--- config.mk ---
export PLATFORM = ihp-sg13g2
export DESIGN_NAME = gpu_axi_regs_flat
export DESIGN_NICKNAME = d
export VERILOG_FILES = /design/src/rtl/gpu_axi_regs_if.sv /design/src/rtl/gpu_axi_regs.sv /design/src/flat_wrapper.sv
export SDC_FILE = /design/constraint.sdc
export NUM_CORES = 1
export LEC_CHECK = 0
export BUFFER_PORTS_ARGS = -buffer_cell sg13g2_buf_2
export CORE_MARGIN = 25
export CORE_UTILIZATION = 33
export CTS_CLUSTER_DIAMETER = 40
export DETAILED_ROUTE_END_ITERATION = 8
export HOLD_SLACK_MARGIN = 0.15
export MAX_ROUTING_LAYER = Metal4
export PLACE_DENSITY = 0.61
export REMOVE_ABC_BUFFERS = 1
export SYNTH_ARGS = -nofsm -noshare
export SYNTH_HDL_FRONTEND = slang
export SYNTH_SLANG_ARGS = --single-unit
export TNS_END_PERCENT = 1
--- constraint.sdc ---
create_clock -name clk -period 1.2 [get_ports clk]
set_input_delay 0.18 -clock clk [delete_from_list [all_inputs] [get_ports clk]]
set_output_delay 0.18 -clock clk [all_outputs]
set_load 0.01 [all_outputs]
--- src/rtl/gpu_axi_regs_if.sv ---
// AXI4-lite bus bundle between the host and the GPU register bank.
// The master modport drives requests; the slave modport returns responses.
interface gpu_axi_regs_if #(
  parameter int SADDR_WIDTH = 32
);
  logic [SADDR_WIDTH-1:0] awaddr;
  logic [2:0]             awprot;
  logic                   awvalid;
  logic                   awready;
  logic [31:0]            wdata;
  logic [3:0]             wstrb;
  logic                   wvalid;
  logic                   wready;
  logic [1:0]             bresp;
  logic                   bvalid;
  logic                   bready;
  logic [SADDR_WIDTH-1:0] araddr;
  logic [2:0]             arprot;
  logic                   arvalid;
  logic                   arready;
  logic [31:0]            rdata;
  logic [1:0]             rresp;
  logic                   rvalid;
  logic                   rready;

  modport master (
    output awaddr, awprot, awvalid, input awready,
    output wdata, wstrb, wvalid, input wready,
    input bresp, bvalid, output bready,
    output araddr, arprot, arvalid, input arready,
    input rdata, rresp, rvalid, output rready
  );

  modport slave (
    input awaddr, awprot, awvalid, output awready,
    input wdata, wstrb, wvalid, output wready,
    output bresp, bvalid, input bready,
    input araddr, arprot, arvalid, output arready,
    output rdata, rresp, rvalid, input rready
  );
endinterface

--- src/rtl/gpu_axi_regs.sv ---
// AXI4-lite register bank and frame controller for the triangle pipeline.
// Optional GPU_FRAME_CNT_EN adds a read-only completed-frame counter at 0x14.
module gpu_axi_regs #(
  parameter int SADDR_WIDTH = 32,
  parameter int MADDR_WIDTH = 32,
  parameter int ADDR_DEC_W  = 8
) (
  input  logic                   clk,
  input  logic                   reset_n,
  gpu_axi_regs_if.slave          bus,
  input  logic                   frame_end,
  output logic                   frame_start,
  output logic                   busy,
  output logic [31:0]            triangles_count,
  output logic [MADDR_WIDTH-1:0] base_addr_vertex,
  output logic [MADDR_WIDTH-1:0] base_addr_color,
  output logic                   irq
);

  localparam logic [ADDR_DEC_W-1:0] A_CTRL   = ADDR_DEC_W'(8'h00);
  localparam logic [ADDR_DEC_W-1:0] A_STATUS = ADDR_DEC_W'(8'h04);
  localparam logic [ADDR_DEC_W-1:0] A_TRI    = ADDR_DEC_W'(8'h08);
  localparam logic [ADDR_DEC_W-1:0] A_VTX    = ADDR_DEC_W'(8'h0C);
  localparam logic [ADDR_DEC_W-1:0] A_COL    = ADDR_DEC_W'(8'h10);
  localparam logic [ADDR_DEC_W-1:0] A_FCNT   = ADDR_DEC_W'(8'h14);
  localparam logic [1:0] RESP_OKAY   = 2'b00;
  localparam logic [1:0] RESP_SLVERR = 2'b10;

  typedef enum logic {ST_IDLE, ST_BUSY} frame_state_t;

  // write holding slots and response
  logic                  aw_full_reg;
  logic [ADDR_DEC_W-1:0] aw_addr_reg;
  logic                  w_full_reg;
  logic [31:0]           w_data_reg;
  logic [3:0]            w_strb_reg;
  logic                  bvalid_reg;
  logic [1:0]            bresp_reg;

  // read response
  logic                  rvalid_reg;
  logic [31:0]           rdata_reg;
  logic [1:0]            rresp_reg;
  logic [31:0]           rd_data_next;
  logic [1:0]            rd_resp_next;

  // register file
  logic                  irq_en_reg;
  logic                  irq_pending_reg;
  logic                  irq_pending_next;
  logic [31:0]           tri_count_reg;
  logic [31:0]           tri_count_next;
  logic [31:0]           vtx_base_reg;
  logic [31:0]           vtx_base_next;
  logic [31:0]           col_base_reg;
  logic [31:0]           col_base_next;

  // frame FSM
  frame_state_t          state_reg;
  frame_state_t          state_next;
  logic                  frame_start_reg;
  logic                  frame_start_next;
  logic                  irq_set;

  logic                  write_fire;
  logic                  sel_ctrl;
  logic                  sel_status;
  logic                  sel_tri;
  logic                  sel_vtx;
  logic                  sel_col;
  logic                  wr_mapped;
  logic                  start_req;
  logic                  w1c_irq;
  logic [ADDR_DEC_W-1:0] rd_addr;

  // protection bits and address bits above the decoded window carry no meaning
  logic [SADDR_WIDTH-1:0] unused_addr_bits;
  logic                   unused_prot_bits;
  assign unused_addr_bits = bus.awaddr ^ bus.araddr;
  assign unused_prot_bits = ^{bus.awprot, bus.arprot};

  assign bus.awready = !aw_full_reg && !bvalid_reg;
  assign bus.wready  = !w_full_reg && !bvalid_reg;
  assign bus.bvalid  = bvalid_reg;
  assign bus.bresp   = bresp_reg;
  assign bus.arready = !rvalid_reg;
  assign bus.rvalid  = rvalid_reg;
  assign bus.rdata   = rdata_reg;
  assign bus.rresp   = rresp_reg;

  assign write_fire = aw_full_reg && w_full_reg && !bvalid_reg;
  assign sel_ctrl   = write_fire && (aw_addr_reg == A_CTRL);
  assign sel_status = write_fire && (aw_addr_reg == A_STATUS);
  assign sel_tri    = write_fire && (aw_addr_reg == A_TRI);
  assign sel_vtx    = write_fire && (aw_addr_reg == A_VTX);
  assign sel_col    = write_fire && (aw_addr_reg == A_COL);
`ifdef GPU_FRAME_CNT_EN
  assign wr_mapped  = sel_ctrl || sel_status || sel_tri || sel_vtx || sel_col ||
                      (aw_addr_reg == A_FCNT);
`else
  assign wr_mapped  = sel_ctrl || sel_status || sel_tri || sel_vtx || sel_col;
`endif
  assign start_req  = sel_ctrl && w_strb_reg[0] && w_data_reg[0];
  assign w1c_irq    = sel_status && w_strb_reg[0] && w_data_reg[1];

  // byte-lane merge for the plain read/write registers
  generate
    for (genvar gi = 0; gi < 4; gi++) begin : g_byte_lane
      assign tri_count_next[8*gi +: 8] = (sel_tri && w_strb_reg[gi]) ?
                                         w_data_reg[8*gi +: 8] : tri_count_reg[8*gi +: 8];
      assign vtx_base_next[8*gi +: 8]  = (sel_vtx && w_strb_reg[gi]) ?
                                         w_data_reg[8*gi +: 8] : vtx_base_reg[8*gi +: 8];
      assign col_base_next[8*gi +: 8]  = (sel_col && w_strb_reg[gi]) ?
                                         w_data_reg[8*gi +: 8] : col_base_reg[8*gi +: 8];
    end
  endgenerate

  // a frame_end landing with the clear still leaves the interrupt pending
  assign irq_pending_next = irq_set || (irq_pending_reg && !w1c_irq);

  always_ff @(posedge clk or negedge reset_n) begin
    if (!reset_n) begin
      aw_full_reg <= 1'b0;
      aw_addr_reg <= '0;
      w_full_reg  <= 1'b0;
      w_data_reg  <= '0;
      w_strb_reg  <= '0;
      bvalid_reg  <= 1'b0;
      bresp_reg   <= RESP_OKAY;
    end else if (write_fire) begin
      aw_full_reg <= 1'b0;
      w_full_reg  <= 1'b0;
      bvalid_reg  <= 1'b1;
      bresp_reg   <= wr_mapped ? RESP_OKAY : RESP_SLVERR;
    end else begin
      if (bus.awvalid && bus.awready) begin
        aw_full_reg <= 1'b1;
        aw_addr_reg <= bus.awaddr[ADDR_DEC_W-1:0];
      end
      if (bus.wvalid && bus.wready) begin
        w_full_reg <= 1'b1;
        w_data_reg <= bus.wdata;
        w_strb_reg <= bus.wstrb;
      end
      if (bvalid_reg && bus.bready) begin
        bvalid_reg <= 1'b0;
      end
    end
  end

  always_ff @(posedge clk or negedge reset_n) begin
    if (!reset_n) begin
      irq_en_reg      <= 1'b0;
      irq_pending_reg <= 1'b0;
      tri_count_reg   <= '0;
      vtx_base_reg    <= '0;
      col_base_reg    <= '0;
    end else begin
      if (sel_ctrl && w_strb_reg[0]) begin
        irq_en_reg <= w_data_reg[1];
      end
      irq_pending_reg <= irq_pending_next;
      tri_count_reg   <= tri_count_next;
      vtx_base_reg    <= vtx_base_next;
      col_base_reg    <= col_base_next;
    end
  end

  always_ff @(posedge clk or negedge reset_n) begin
    if (!reset_n) begin
      state_reg       <= ST_IDLE;
      frame_start_reg <= 1'b0;
    end else begin
      state_reg       <= state_next;
      frame_start_reg <= frame_start_next;
    end
  end

  always_comb begin
    state_next       = state_reg;
    frame_start_next = 1'b0;
    irq_set          = 1'b0;
    case (state_reg)
      ST_IDLE: begin
        if (start_req && (tri_count_reg != 32'd0)) begin
          state_next       = ST_BUSY;
          frame_start_next = 1'b1;
        end
      end
      ST_BUSY: begin
        if (frame_end) begin
          state_next = ST_IDLE;
          irq_set    = 1'b1;
        end
      end
      default: state_next = ST_IDLE;
    endcase
  end

`ifdef GPU_FRAME_CNT_EN
  logic [31:0] frame_cnt_reg;

  always_ff @(posedge clk or negedge reset_n) begin
    if (!reset_n) begin
      frame_cnt_reg <= '0;
    end else if (irq_set) begin
      frame_cnt_reg <= frame_cnt_reg + 32'd1;
    end
  end
`endif

  assign rd_addr = bus.araddr[ADDR_DEC_W-1:0];

  always_comb begin
    rd_data_next = '0;
    rd_resp_next = RESP_OKAY;
    case (rd_addr)
      A_CTRL:   rd_data_next = {30'd0, irq_en_reg, 1'b0};
      A_STATUS: rd_data_next = {30'd0, irq_pending_reg, state_reg == ST_BUSY};
      A_TRI:    rd_data_next = tri_count_reg;
      A_VTX:    rd_data_next = vtx_base_reg;
      A_COL:    rd_data_next = col_base_reg;
`ifdef GPU_FRAME_CNT_EN
      A_FCNT:   rd_data_next = frame_cnt_reg;
`endif
      default:  rd_resp_next = RESP_SLVERR;
    endcase
  end

  always_ff @(posedge clk or negedge reset_n) begin
    if (!reset_n) begin
      rvalid_reg <= 1'b0;
      rdata_reg  <= '0;
      rresp_reg  <= RESP_OKAY;
    end else if (bus.arvalid && bus.arready) begin
      rvalid_reg <= 1'b1;
      rdata_reg  <= rd_data_next;
      rresp_reg  <= rd_resp_next;
    end else if (rvalid_reg && bus.rready) begin
      rvalid_reg <= 1'b0;
    end
  end

  assign frame_start      = frame_start_reg;
  assign busy             = (state_reg == ST_BUSY);
  assign triangles_count  = tri_count_reg;
  assign base_addr_vertex = vtx_base_reg[MADDR_WIDTH-1:0];
  assign base_addr_color  = col_base_reg[MADDR_WIDTH-1:0];
  assign irq              = irq_pending_reg && irq_en_reg;

endmodule

--- src/flat_wrapper.sv ---
// flat-port wrapper written by rule: the top's interface ports become plain ports
module gpu_axi_regs_flat 
#(
  parameter int SADDR_WIDTH = 32,
  parameter int MADDR_WIDTH = 32,
  parameter int ADDR_DEC_W  = 8
)
  (clk, reset_n, frame_end, frame_start, busy, triangles_count, base_addr_vertex, base_addr_color, irq, bus_awaddr, bus_awprot, bus_awvalid, bus_awready, bus_wdata, bus_wstrb, bus_wvalid, bus_wready, bus_bresp, bus_bvalid, bus_bready, bus_araddr, bus_arprot, bus_arvalid, bus_arready, bus_rdata, bus_rresp, bus_rvalid, bus_rready);
  gpu_axi_regs_if #(.SADDR_WIDTH(SADDR_WIDTH)) bus_i ();
  input  logic clk;
  input  logic reset_n;
  input  logic frame_end;
  output logic frame_start;
  output logic busy;
  output logic [31:0] triangles_count;
  output logic [MADDR_WIDTH-1:0] base_addr_vertex;
  output logic [MADDR_WIDTH-1:0] base_addr_color;
  output logic irq;
  input wire logic [$bits(bus_i.awaddr)-1:0] bus_awaddr;
  input wire logic [$bits(bus_i.awprot)-1:0] bus_awprot;
  input wire logic [$bits(bus_i.awvalid)-1:0] bus_awvalid;
  output wire logic [$bits(bus_i.awready)-1:0] bus_awready;
  input wire logic [$bits(bus_i.wdata)-1:0] bus_wdata;
  input wire logic [$bits(bus_i.wstrb)-1:0] bus_wstrb;
  input wire logic [$bits(bus_i.wvalid)-1:0] bus_wvalid;
  output wire logic [$bits(bus_i.wready)-1:0] bus_wready;
  output wire logic [$bits(bus_i.bresp)-1:0] bus_bresp;
  output wire logic [$bits(bus_i.bvalid)-1:0] bus_bvalid;
  input wire logic [$bits(bus_i.bready)-1:0] bus_bready;
  input wire logic [$bits(bus_i.araddr)-1:0] bus_araddr;
  input wire logic [$bits(bus_i.arprot)-1:0] bus_arprot;
  input wire logic [$bits(bus_i.arvalid)-1:0] bus_arvalid;
  output wire logic [$bits(bus_i.arready)-1:0] bus_arready;
  output wire logic [$bits(bus_i.rdata)-1:0] bus_rdata;
  output wire logic [$bits(bus_i.rresp)-1:0] bus_rresp;
  output wire logic [$bits(bus_i.rvalid)-1:0] bus_rvalid;
  input wire logic [$bits(bus_i.rready)-1:0] bus_rready;
  assign bus_i.awaddr = bus_awaddr;
  assign bus_i.awprot = bus_awprot;
  assign bus_i.awvalid = bus_awvalid;
  assign bus_awready = bus_i.awready;
  assign bus_i.wdata = bus_wdata;
  assign bus_i.wstrb = bus_wstrb;
  assign bus_i.wvalid = bus_wvalid;
  assign bus_wready = bus_i.wready;
  assign bus_bresp = bus_i.bresp;
  assign bus_bvalid = bus_i.bvalid;
  assign bus_i.bready = bus_bready;
  assign bus_i.araddr = bus_araddr;
  assign bus_i.arprot = bus_arprot;
  assign bus_i.arvalid = bus_arvalid;
  assign bus_arready = bus_i.arready;
  assign bus_rdata = bus_i.rdata;
  assign bus_rresp = bus_i.rresp;
  assign bus_rvalid = bus_i.rvalid;
  assign bus_i.rready = bus_rready;
  gpu_axi_regs #(.SADDR_WIDTH(SADDR_WIDTH), .MADDR_WIDTH(MADDR_WIDTH), .ADDR_DEC_W(ADDR_DEC_W)) u_core (.clk(clk), .reset_n(reset_n), .bus(bus_i), .frame_end(frame_end), .frame_start(frame_start), .busy(busy), .triangles_count(triangles_count), .base_addr_vertex(base_addr_vertex), .base_addr_color(base_addr_color), .irq(irq));
endmodule
After elaboration in Yosys (flattened, before gate mapping):

Index checks and enable logic that the tools add are counted.

* output and inout port bits: 140
* register bits after elaboration: 184
* input bits: 114

* equal/unequal tests: 8
* reduce and logical (&&, ||, !) cells: 53
* muxes and demuxes: 17
* bitwise logic cells: 2

Operator list (number)
* $pmux 32 s5: 1
* $logic_and 1x1->1: 33
* $eq 8x4->1 const B: 4
* $reduce_bool 32->1: 1
* $eq 8x3->1 const B: 2
* $eq 8x5->1 const B: 2
* $logic_not 8->1: 2
* $mux 1: 13
* $reduce_bool 2->1: 4
* $logic_not 1->1: 5
* $logic_or 1x1->1: 5
* $reduce_or 5->1: 1
* $mux 2: 2
* $reduce_and 2->1: 2
* $not 1->1: 2
* $pmux 1 s2: 1

Logic depth before layout (Yosys ltp):

Gate-level depths: netlist of the first run.

* depth in word-level cells: 8
* depth in mapped cells: 6
* depth with buffers taken out: 4

Worst setup path before layout of the first run:

No wires, ideal clock.

* path type: reg2reg
* from: register u_core.aw_addr_reg[1]
* to: register u_core.col_base_reg[1] (netlist: u_core.base_addr_color[1])
* path slack: 0.103 ns
* clock period less this slack: 1.097 ns
* arrival: 0.975 ns
* path buffers: 2
* library setup time: 0.122 ns
* stages on the path, launching flop included: 7
* cell sequence: dfrbpq_1 -> nor4_2 -> and3_2 -> buf_8 -> and3_1 -> buf_4 -> mux2_1

* longest elaborated chain between the ends: 3

Ends and longest elaborated chain
* start: declaration: line gpu_axi_regs.sv:33 `logic [ADDR_DEC_W-1:0] aw_addr_reg;`
* start signal: assignment: line gpu_axi_regs.sv:138 `aw_addr_reg <= bus.awaddr[ADDR_DEC_W-1:0];`
* $eq 8x5->1: line gpu_axi_regs.sv:96 `assign sel_col = write_fire && (aw_addr_reg == A_COL);`
* $logic_and 1x1->1: line gpu_axi_regs.sv:96
* $logic_and 1x1->1: line gpu_axi_regs.sv:113 `assign col_base_next[8*gi +: 8] = (sel_col && w_strb_reg[gi]) ?`
* end signal: assignment: line gpu_axi_regs.sv:165 `col_base_reg <= col_base_next;`
* end: declaration: line gpu_axi_regs.sv:55 `logic [31:0] col_base_reg;`

Every way passes these cells.
A chain may end at the register's enable or synchronous reset.

Worst setup path in the final report of the first run:

* from: register u_core.aw_addr_reg[1]
* to: register u_core.tri_count_reg[20] (netlist: u_core.triangles_count[20])

* longest elaborated chain between the ends: 3

Ends and longest elaborated chain
* $eq 8x4->1: line gpu_axi_regs.sv:94 `assign sel_tri = write_fire && (aw_addr_reg == A_TRI);`
* $logic_and 1x1->1: line gpu_axi_regs.sv:94
* $logic_and 1x1->1: line gpu_axi_regs.sv:109 `assign tri_count_next[8*gi +: 8] = (sel_tri && w_strb_reg[gi]) ?`
* end signal: assignment: line gpu_axi_regs.sv:163 `tri_count_reg <= tri_count_next;`
* end: declaration: line gpu_axi_regs.sv:51 `logic [31:0] tri_count_reg;`

Every way passes these cells.

==> results of run 1 <==
-- per-layer routing --
| layer | GRT usage [%] | up-vias | wire length [µm] |
|---|---|---|---|
| Metal1 | - | 3336 | - |
| Metal5 | - | - | 0 |
| Metal3 | 12.3 | 70 | 17600 |
| Metal2 | 17.8 | 2846 | 19700 |
| Metal4 | 0 | 0 | 918 |
-- worst max-delay path, delay by kind of cell (launching register included) --
| family | cells | cell delay [ns] |
|---|---|---|
| mux | 1 | 0.14 |
| simple gates | 3 | 0.56 |
| buf+inv | 2 | 0.26 |
| flops | 1 | 0.19 |
-- synthesized netlist by cell type --
master,n
nor2_1,7
nand4_1,13
nand2b_1,4
buf_1,34
inv_1,65
and3_1,1
nand2_1,68
o21ai_1,40
nand3_1,31
and3_2,1
buf_2,5
nor3_1,63
buf_4,7
and2_1,5
nor2b_1,11
a21oi_1,1
nor4_2,2
mux2_1,141
tielo,1
a22oi_1,3
buf_8,1
nand3b_1,2
nor3_2,1
or4_1,1
nor4_1,8
or2_1,1
dfrbpq_1,182
a21o_1,4
-- timing repair --
item | in CTS | in global routing
pin swaps | 6 | 3
endpoints found under the hold margin | 52 | 0
hold buffers | 52 | 0
resized for setup | 4 | 5
setup buffers | 0 | 3
setup endpoints to repair | 95 | 115
-- cell families (layout without fill, tap and decap cells) --
group | Yosys count | after routing | synth area share, %
simple gates | 219 | 219 | 13.3
flops | 182 | 182 | 60.9
other cells | 1 | 2 | 0.0495
mux | 141 | 141 | 17.5
compound gates | 48 | 48 | 3.11
buf+inv | 112 | 506 | 5.26
-- report_power, final --
group / total [W] / internal [W] / switching (W)
Sequential: 0.0106 / 0.00989 / 0.000718
Combinational: 0.00272 / 0.00150 / 0.00122
Clock: 0.00593 / 0.00398 / 0.00195
-- layout by cell type, fill, tap and decap left out, types with 6 or more instances in the layout --
cell and n:
nor2b_1 11, buf_2 216, buf_8 54, nand2_1 68, nand3_1 31, nand4_1 13
buf_1 71, buf_4 22, dfrbpq_1 181, o21ai_1 40, inv_1 75, nor3_1 60
nor2_1 7, dlygate4sd3_1 52, nor4_1 6, buf_16 16, mux2_1 141
-- metrics by stage --
step,instances,hold WS [ns],util [%]
2_1_floorplan,657,0.254,-
3_3_place_gp,984,0.293,40.0
3_5_place_dp,984,0.295,40.0
4_1_cts,1095,0.152,45.6
5_1_grt,1098,0.165,45.7
6_report,1098,0.171,45.7
-- layout make-up --
cell class | instances | area [µm²] | share of cell area [%]
Tie cell | 2 | 14.5 | 0.0726
Inverter | 65 | 354 | 1.77
Clock buffer | 49 | 1500 | 7.53
Clock inverter | 10 | 54.4 | 0.272
Sequential cell | 182 | 8920 | 44.6
Timing Repair Buffer | 382 | 4140 | 20.7
Multi-Input combinational cell | 408 | 5000 | 25.0
-- worst min-delay path by stage --
stage / from / end / slack (ns)
2_1_floorplan: bus_bready / u_core.bus.bvalid$_DFFE_PN0P_ / 0.25
3_3_place_gp: u_core.bus.rdata[19]$_DFFE_PN0P_ / u_core.bus.rdata[19]$_DFFE_PN0P_ / 0.29
3_5_place_dp: u_core.bus.rdata[13]$_DFFE_PN0P_ / u_core.bus.rdata[13]$_DFFE_PN0P_ / 0.30
4_1_cts: bus_araddr[3] / u_core.bus.rresp[1]$_DFFE_PN0P_ / 0.15
5_1_grt: bus_araddr[3] / u_core.bus.rresp[1]$_DFFE_PN0P_ / 0.17
6_report: bus_araddr[3] / u_core.bus.rresp[1]$_DFFE_PN0P_ / 0.17
==> run metrics, run 1 <==
Yosys warning count=1; final instance area=0.0200 mm²; n_diodes=0; worst skew pair latency=0.37 ns; fin crit period=1.27 ns; number of routed nets with antenna violations=0; Setup crit end kind=flip-flop; Buffers on Ports=197; Final setup viols=80; FF+latch count, synth=182; Worst R2R End=u_core.triangles_count[20]$_DFFE_PN0P_; CTS H-tree depth=5; Setup crit start=u_core.aw_addr_reg[1]$_DFFE_PN0P_; CTS buffer count=49; FILL cells=2529; crit path to=u_core.triangles_count[20]$_DFFE_PN0P_; Largest stage delay, worst path=0.21 ns; Mapped Area=0.0146 mm²; Setup TNS=-2.46 ns; GRT overflow=0; Distinct cells, synth=28; type of the tightest min-delay check=in2reg; die area=0.0680 mm²; Max Buffers Root-to-Sink=3; first-pass GRT wire length=55.7 mm; Power Total=0.0193 W; Routed WL=38.2 mm; worst relative slew slack=86.5%; pre-CTS setup slack=-0.0483 ns; CP startpoint kind=flip-flop; total number of vias=6252; initial antenna violation count=0; max-fanout violation count=1; synth top area cells=dfrbpq_1 (61%), mux2_1 (17%), nor3_1 (3.9%); Area Overhead vs Synth=36.4%; fin worst setup slack=-0.0676 ns; CP Data Required Time=1.45 ns; r2r worst-path depth=6; reg2reg start=u_core.aw_addr_reg[1]$_DFFE_PN0P_; fin nets=1204; Leakage=1640 nW; CTS tree=built; crit share post-route=106%; GR Util All Layers=10.2%; status=finished with violations; Worst Max-Slew Pin Slew=0.339 ns; DP HPWL=29.7 mm; share of cells above drive strength 1=29.1%; hold path cells=4; clock skew=0.00423 ns; Synth Area per Inst=20.8 µm²; Die H=261 µm; worst path arrival time=1.52 ns; DIE WIDTH=261 µm; Initial Util=33.5%; GPL Wtd Cong=0.694; io pins=254; clk sink count=182; clk slew on worst S/H paths=0.03 ns; max cap viols=0; Cell Pwr Density=963 mW/mm²; vias in the first global route=6967; reg-to-reg setup timing slack=-0.07 ns; tap cells=0; placed cell area=0.0175 mm²; failing checks=fanout limit, setup timing; drt pass-1 iters=4; CP max FO=7; # rows=55; CP Cell Sequence=nor4_2 -> and3_2 -> buf_8 -> nand4_1 -> buf_4 -> mux2_1; vias per cell=5.69; CTS Root Cell=buf_8; peak supply drop=9.95 mV; largest net degree at the start of global routing=17; core area=0.0437 mm²; RSZ-0062 raised after global routing=yes; Iter 0 DRT Violations=311; # DRC=0; Max Transition Viols Final=0; drt wl/cell=34.8 µm; Mapped Cells=703; Final Hold Viols=0; share of the synthesized area in the top cell type=60.9%; CP max stage cell=nor4_2; Yosys top cell by area=dfrbpq_1; CP Class=reg2reg; Fmax=0.789 GHz; sequential area share after synthesis=60.9%
No activity file was read; power rests on OpenSTA's default activity.
==> run 2, diff against run 1 <==
--- a/config.mk
+++ b/config.mk
@@ -8,12 +8,14 @@
 export BUFFER_PORTS_ARGS = -buffer_cell sg13g2_buf_2
 export CORE_MARGIN = 25
 export CORE_UTILIZATION = 33
+export CTS_BUF_LIST = sg13g2_buf_8
 export CTS_CLUSTER_DIAMETER = 40
 export DETAILED_ROUTE_END_ITERATION = 8
 export HOLD_SLACK_MARGIN = 0.15
 export MAX_ROUTING_LAYER = Metal4
 export PLACE_DENSITY = 0.61
 export REMOVE_ABC_BUFFERS = 1
+export SETUP_SLACK_MARGIN = 0.2
 export SYNTH_ARGS = -nofsm -noshare
 export SYNTH_HDL_FRONTEND = slang
 export SYNTH_SLANG_ARGS = --single-unit
==> run 2 against run 1 <==
Effect of this change:
- the run still ends with fanout limit, setup timing unresolved
- highest routed layer unchanged
- clock power fell by 19%
- register-to-register slack got worse by 0.03 ns
- utilization fell by 0.35 points
- sequential share of layout area rose by 0.36 points
- die area did not move
- first-iteration DRC count rose by 12%
- routed wire length rose by 0.44%
- clock skew rose by 0.011 ns
==> run metrics, run 2 (same netlist as run 1, synthesis figures left out) <==
die area=0.0680 mm² (unchanged); Fmax=0.768 GHz (-2.6%); FILL cells=2559 (+1.2%); Setup crit end kind=flip-flop; final instance area=0.0198 mm² (-0.77%); Buffers on Ports=197 (unchanged); DIE WIDTH=261 µm (unchanged); peak supply drop=11.3 mV (+14%); placed cell area=0.0175 mm² (unchanged); fin worst setup slack=-0.102 ns (-0.0342 ns); share of cells above drive strength 1=30.2% (+1.1 points); commonest non-fill, non-tap cell in the layout=buf_2; GR Util Metal3=12.4% (+0.065 points); Final setup viols=81 (+1.3%); clk slew on worst S/H paths=0.03 ns (about the same); worst relative slew slack=86.5% (about the same); vias in the first global route=6978 (+0.16%); GR Util All Layers=10.3% (+0.042 points); CTS Root Cell=buf_8; Setup crit start=u_core.aw_addr_reg[1]$_DFFE_PN0P_; io pins=254 (unchanged); CP max FO=8 (+1); commonest cells after routing, fill and taps aside=buf_2 (216), dfrbpq_1 (180), mux2_1 (141), buf_8 (80), inv_1 (75); busiest grt layer=Metal2; tap cells=0 (unchanged); Routed WL=38.4 mm (+0.44%); WP buf/inv=3 (+1); CTS tree=built; cell family with most CP delay=simple AND/OR/NAND/NOR gates; Max Buffers Root-to-Sink=3 (unchanged); cell mode on critical path=buf_8; Hold WS=0.201 ns (+0.0301 ns); vias per cell=5.81 (+2.1%); worst skew pair latency=0.31 ns (-0.06 ns); crit share post-route=108% (+2.9 points); drt pass-1 iters=5 (+1); core area=0.0437 mm² (unchanged); failing checks=fanout limit, setup timing; Final Util=45.4% (-0.35 points); Cell Count, Final, Fillers Out=1096 (-0.18%); # rows=55 (unchanged); CTS buffer count=49 (unchanged); crit path to=u_core.base_addr_color[2]$_DFFE_PN0P_; # DRC=0 (unchanged); n_diodes=0 (unchanged); DP HPWL=29.7 mm (unchanged); reg2reg start=u_core.aw_addr_reg[1]$_DFFE_PN0P_; GRT overflow=0 (unchanged); Worst Max-Slew Pin Slew=0.339 ns (+0.00000691 ns); Metal3 wire len=17.7 mm (+0.65%); first-pass GRT wire length=55.7 mm (about the same); Worst R2R End=u_core.base_addr_color[2]$_DFFE_PN0P_; WL Metal4=539 µm (-41%); Crit. path cell count=7 (+1); drt wl/cell=35.0 µm (+0.62%); largest net degree at the start of global routing=17 (unchanged); CTS H-tree depth=5 (unchanged); r2r worst-path depth=7 (+1); dpl cells=984 (unchanged); worst path arrival time=1.49 ns (-0.03 ns); RSZ-0062 raised after global routing=yes; pre-CTS setup slack=-0.0483 ns (unchanged); Largest stage delay, worst path=0.21 ns (about the same); CP Data Required Time=1.39 ns (-0.06 ns); Metal2 wire length=20.1 mm (+2.2%); Die H=261 µm (unchanged); max-fanout violation count=1 (unchanged); status=finished with violations; Metal4 Usage GRT=0% (unchanged); Cell Pwr Density=918 mW/mm² (-4.7%); fin crit period=1.30 ns (+0.0342 ns); type of the tightest min-delay check=in2reg; CP max stage cell=nor4_2; fin nets=1202 (-0.17%); Metal2 Usage GRT=17.8% (+0.057 points); clk sink count=182 (unchanged); reg-to-reg setup timing slack=-0.10 ns (-0.03 ns); GPL Wtd Cong=0.694 (unchanged); Leakage=1640 nW (+0.19%); CP Class=reg2reg; Area Overhead vs Synth=35.4%; Max Transition Viols Final=0 (unchanged); Final Hold Viols=0 (unchanged); total number of vias=6372 (+1.9%); initial antenna violation count=0 (unchanged); Iter 0 DRT Violations=348 (+12%); CP Cell Sequence=nor4_2 -> and3_2 -> buf_1 -> buf_8 -> and3_1 -> buf_8 -> mux2_1; CP startpoint kind=flip-flop; number of routed nets with antenna violations=0 (unchanged); clock skew=0.0148 ns (+0.0105 ns); max cap viols=0 (unchanged); Initial Util=33.5% (unchanged)
[run 2: what timing repair did]
| item | CTS | global route |
|---|---|---|
| resized for setup | 29 | 10 |
| hold endpoints to repair | 49 | 1 |
| hold buffers | 48 | 1 |
| setup buffers | 0 | 4 |
| endpoints found under the setup margin | 162 | 178 |
| pin swaps | 20 | 16 |
[run 2: worst min path at each step]
stage                                                 from                          endpoint  slack, ns  depth (start not counted)
after floorplan                                 bus_bready     u_core.bus.bvalid$_DFFE_PN0P_       0.25                          1
after global placement    u_core.bus.rdata[19]$_DFFE_PN0P_  u_core.bus.rdata[19]$_DFFE_PN0P_       0.29                          2
after detailed placement  u_core.bus.rdata[13]$_DFFE_PN0P_  u_core.bus.rdata[13]$_DFFE_PN0P_       0.30                          2
after CTS                                    bus_araddr[6]   u_core.bus.rresp[1]$_DFFE_PN0P_       0.16                          4
after global routing                         bus_araddr[4]   u_core.bus.rresp[1]$_DFFE_PN0P_       0.17                          4
final                                        bus_araddr[4]   u_core.bus.rresp[1]$_DFFE_PN0P_       0.20                          4
[run 2: layer usage]
metal | vias up | part of all wire, %
Metal3 | 98 | 46
Metal4 | 0 | 1.4
Metal1 | 3332 | -
Metal5 | - | 0
Metal2 | 2942 | 52
[run 2: power breakdown]
part	switching [W]	total, W	internal (W)
registers	0.000720	0.0106	0.00989
logic	0.00124	0.00281	0.00157
clock network	0.00178	0.00479	0.00301
[run 2: cell type report]
cell class | count | area [µm²] | area share (%)
tie cells | 2 | 14.5 | 0.0732
multi-input cells | 408 | 5000 | 25.2
repair buffers | 380 | 4330 | 21.8
clock inverters | 10 | 54.4 | 0.274
clock buffers | 49 | 1160 | 5.83
inverters | 65 | 354 | 1.78
flip-flops and latches | 182 | 8920 | 45.0
[run 2: through the flow]
| stage | TNS, ns | power [W] |
|---|---|---|
| floorplan | -37.67 | 0.0118 |
| global placement | -0.723 | 0.0132 |
| detailed placement | -1.24 | 0.0133 |
| CTS | -2.26 | 0.0183 |
| global route | -10.26 | 0.0190 |
| finish | -3.17 | 0.0182 |
[run 2: worst min-delay path, stage by stage]
cell and delay, ns:
buf_2 0.10, o21ai_1 0.06, a21oi_1 0.06, a21o_1 0.08
==> run 3, diff against run 2 <==
==> constraint.sdc (replaced) <==
create_clock -name clk -period 1.4 [get_ports clk]
set_input_delay 0.21 -clock clk [delete_from_list [all_inputs] [get_ports clk]]
set_output_delay 0.21 -clock clk [all_outputs]
set_load 0.01 [all_outputs]
==> run 3 against run 2 <==
Effect of this change:
- utilization decreased by 1.4 points
- the run ends with fanout limit unresolved
- worst hold slack better by 0.020 ns
- largest cell class unchanged
- highest routed layer unchanged
- die area is the same
==> run metrics, run 3 (same netlist as run 1, synthesis figures left out) <==
clk sink count=182 (unchanged); CP max FO=8 (unchanged); clock power share=26.8% (+0.5 points); Logic pwr share=13.8% (-1.6 points); tap cells=0 (unchanged); CTS tree=built; Metal2 wire length=19.6 mm (-2.7%); dpl cells=973 (-1.1%); max cap viols=0 (unchanged); failing checks=fanout limit; fin crit period=1.28 ns (-0.0243 ns); total number of vias=6270 (-1.6%); CP max stage cell=and3_2; status=finished with violations; Worst R2R End=u_core.base_addr_vertex[4]$_DFFE_PN0P_; CP Class=reg2reg; sw frac=20.5% (-0.038 points); CP Data Required Time=1.59 ns (+0.20 ns); Final Hold Viols=0 (unchanged); DP HPWL=29.7 mm (-0.17%); clock skew=0.00584 ns (-0.00892 ns); number of routed nets with antenna violations=0 (unchanged); Buffers on Ports=197 (unchanged); register area=0.00892 mm² (about the same); peak supply drop=10.4 mV (-7.6%); cell mode on critical path=buf_8; Initial Util=33.5% (unchanged); Setup crit start=u_core.aw_addr_reg[1]$_DFFE_PN0P_; # rows=55 (unchanged); Worst Max-Slew Pin Slew=0.284 ns (-0.0546 ns); GPL Wtd Cong=0.694 (+0.10%); # DRC=0 (unchanged); worst relative slew slack=88.7% (+2.2 points); initial antenna violation count=0 (unchanged); commonest cells after routing, fill and taps aside=buf_2 (218), dfrbpq_1 (179), mux2_1 (141), buf_1 (85), inv_1 (75); CP startpoint kind=flip-flop; Hold WS=0.222 ns (+0.0204 ns); DIE WIDTH=261 µm (unchanged); fin worst setup slack=0.122 ns (+0.224 ns); CP Cell Sequence=nor4_2 -> and3_2 -> buf_8 -> nand4_1 -> buf_8 -> mux2_1; type of the tightest min-delay check=in2async; area of the multi-input gates=0.00496 mm² (-0.91%); Area Overhead vs Synth=31.1%; fin nets=1192 (-0.83%); reg2reg start=u_core.aw_addr_reg[1]$_DFFE_PN0P_; Max Buffers Root-to-Sink=3 (unchanged); Routed WL=37.6 mm (-2.0%); CTS buffer count=49 (unchanged); RSZ-0062 raised after global routing=yes; clk slew on worst S/H paths=0.03 ns (about the same); Int Pwr=0.0122 W (-15%); CTS Root Cell=buf_8; io pins=254 (unchanged); Seq pwr share=59.4% (+1.2 points); GR Util All Layers=10.0% (-0.22 points); Leakage=1660 nW (+1.1%); Setup crit end kind=flip-flop; crit path to=u_core.base_addr_vertex[4]$_DFFE_PN0P_; Metal3 wire len=17.6 mm (-0.79%); max-fanout violation count=1 (unchanged); crit share post-route=91.3% (-17 points); GRT overflow=0 (unchanged); drt wl/cell=34.6 µm (-1.1%); drt pass-1 iters=5 (unchanged); Cell Count, Final, Fillers Out=1086 (-0.91%); NetSw=0.00315 W (-16%); CTS H-tree depth=5 (unchanged); r2r worst-path depth=6 (-1); Die H=261 µm (unchanged); reg-to-reg setup timing slack=0.12 ns (+0.22 ns); Iter 0 DRT Violations=348 (unchanged); worst path arrival time=1.46 ns (-0.03 ns); first-pass GRT wire length=54.8 mm (-1.7%); WL Metal4=462 µm (-14%); vias in the first global route=6796 (-2.6%); max layer used=Metal4; vias per cell=5.77 (-0.69%); Fmax=0.783 GHz (+1.9%); largest net degree at the start of global routing=17 (unchanged); Max Transition Viols Final=0 (unchanged); worst skew pair latency=0.31 ns (about the same); pre-CTS setup slack=0.0466 ns (+0.0950 ns); n_diodes=0 (unchanged); die area=0.0680 mm² (unchanged); commonest non-fill, non-tap cell in the layout=buf_2; share of cells above drive strength 1=27.1% (-3.1 points); core area=0.0437 mm² (unchanged); Final Util=44.0% (-1.4 points); Largest stage delay, worst path=0.26 ns (+0.05 ns); Cell Pwr Density=801 mW/mm² (-13%); Final setup viols=0 (-100%); FILL cells=2597 (+1.5%)
-- run 3: cell types whose count changed in the layout (fill, tap and decap cells not counted), sizes merged --
cell	change
buf	-9
dlygate4sd3	-1
-- run 3: how the worst min path moves through the flow --
stage,end,startpoint,slack [ns],cells after the start
floorplan,u_core.aw_full_reg$_DFFE_PN0P_,u_core.aw_full_reg$_DFFE_PN0P_,0.27,2
global placement,u_core.bus.rdata[7]$_DFFE_PN0P_,u_core.bus.rdata[7]$_DFFE_PN0P_,0.29,2
detailed placement,u_core.bus.rdata[21]$_DFFE_PN0P_,u_core.bus.rdata[21]$_DFFE_PN0P_,0.30,2
CTS,u_core.w_full_reg$_DFFE_PN0P_,bus_wvalid,0.19,3
global route,u_core.w_full_reg$_DFFE_PN0P_,bus_wvalid,0.19,3
finish,u_core.base_addr_color[0]$_DFFE_PN0P_,reset_n,0.22,1
-- run 3: power groups by stage --
| stage | Combinational [W] | Clock [W] | Sequential [W] |
|---|---|---|---|
| after CTS | 0.00215 | 0.00419 | 0.00915 |
| after floorplan | 0.00109 | 0 | 0.00903 |
| after global placement | 0.00201 | 0 | 0.00918 |
| final | 0.00213 | 0.00413 | 0.00914 |
| after global routing | 0.00234 | 0.00443 | 0.00926 |
| after detailed placement | 0.00204 | 0 | 0.00921 |
-- run 3: critical path, delay by kind of cell, from the launching register on --
kind          cells  cell delay [ns]
mux               1             0.13
flops             1             0.18
buf+inv           2             0.25
simple gates      3             0.59
-- run 3: cell type report --
class	count	share of cell area, %
clock buffer	49	6.02
clock inverter	10	0.283
inverter	65	1.84
multi-input combinational	408	25.8
sequential	182	46.4
tie	2	0.0756
timing repair buffer	370	19.5
-- run 3: metal layers --
| layer | track usage (%) | up-vias |
|---|---|---|
| Metal2 | 17.2 | 2882 |
| Metal5 | - | - |
| Metal3 | 12.3 | 78 |
| Metal1 | - | 3310 |
| Metal4 | 0 | 0 |
-- run 3: repair_timing --
item | CTS | global route
pin swaps | 5 | 2
setup buffers | 3 | 3
gates resized for setup | 11 | 2
hold buffers | 48 | 0
setup endpoints to repair | 114 | 125
endpoints found under the hold margin | 49 | 0
-- run 3: metrics by stage --
step                      instance area (µm²)  setup TNS [ns]  total power, W
final                                   19200               0          0.0154
after detailed placement                17100               0          0.0112
after CTS                               19200               0          0.0155
after global placement                  17100               0          0.0112
after global routing                    19200               0          0.0160
after floorplan                         14200          -14.82          0.0101
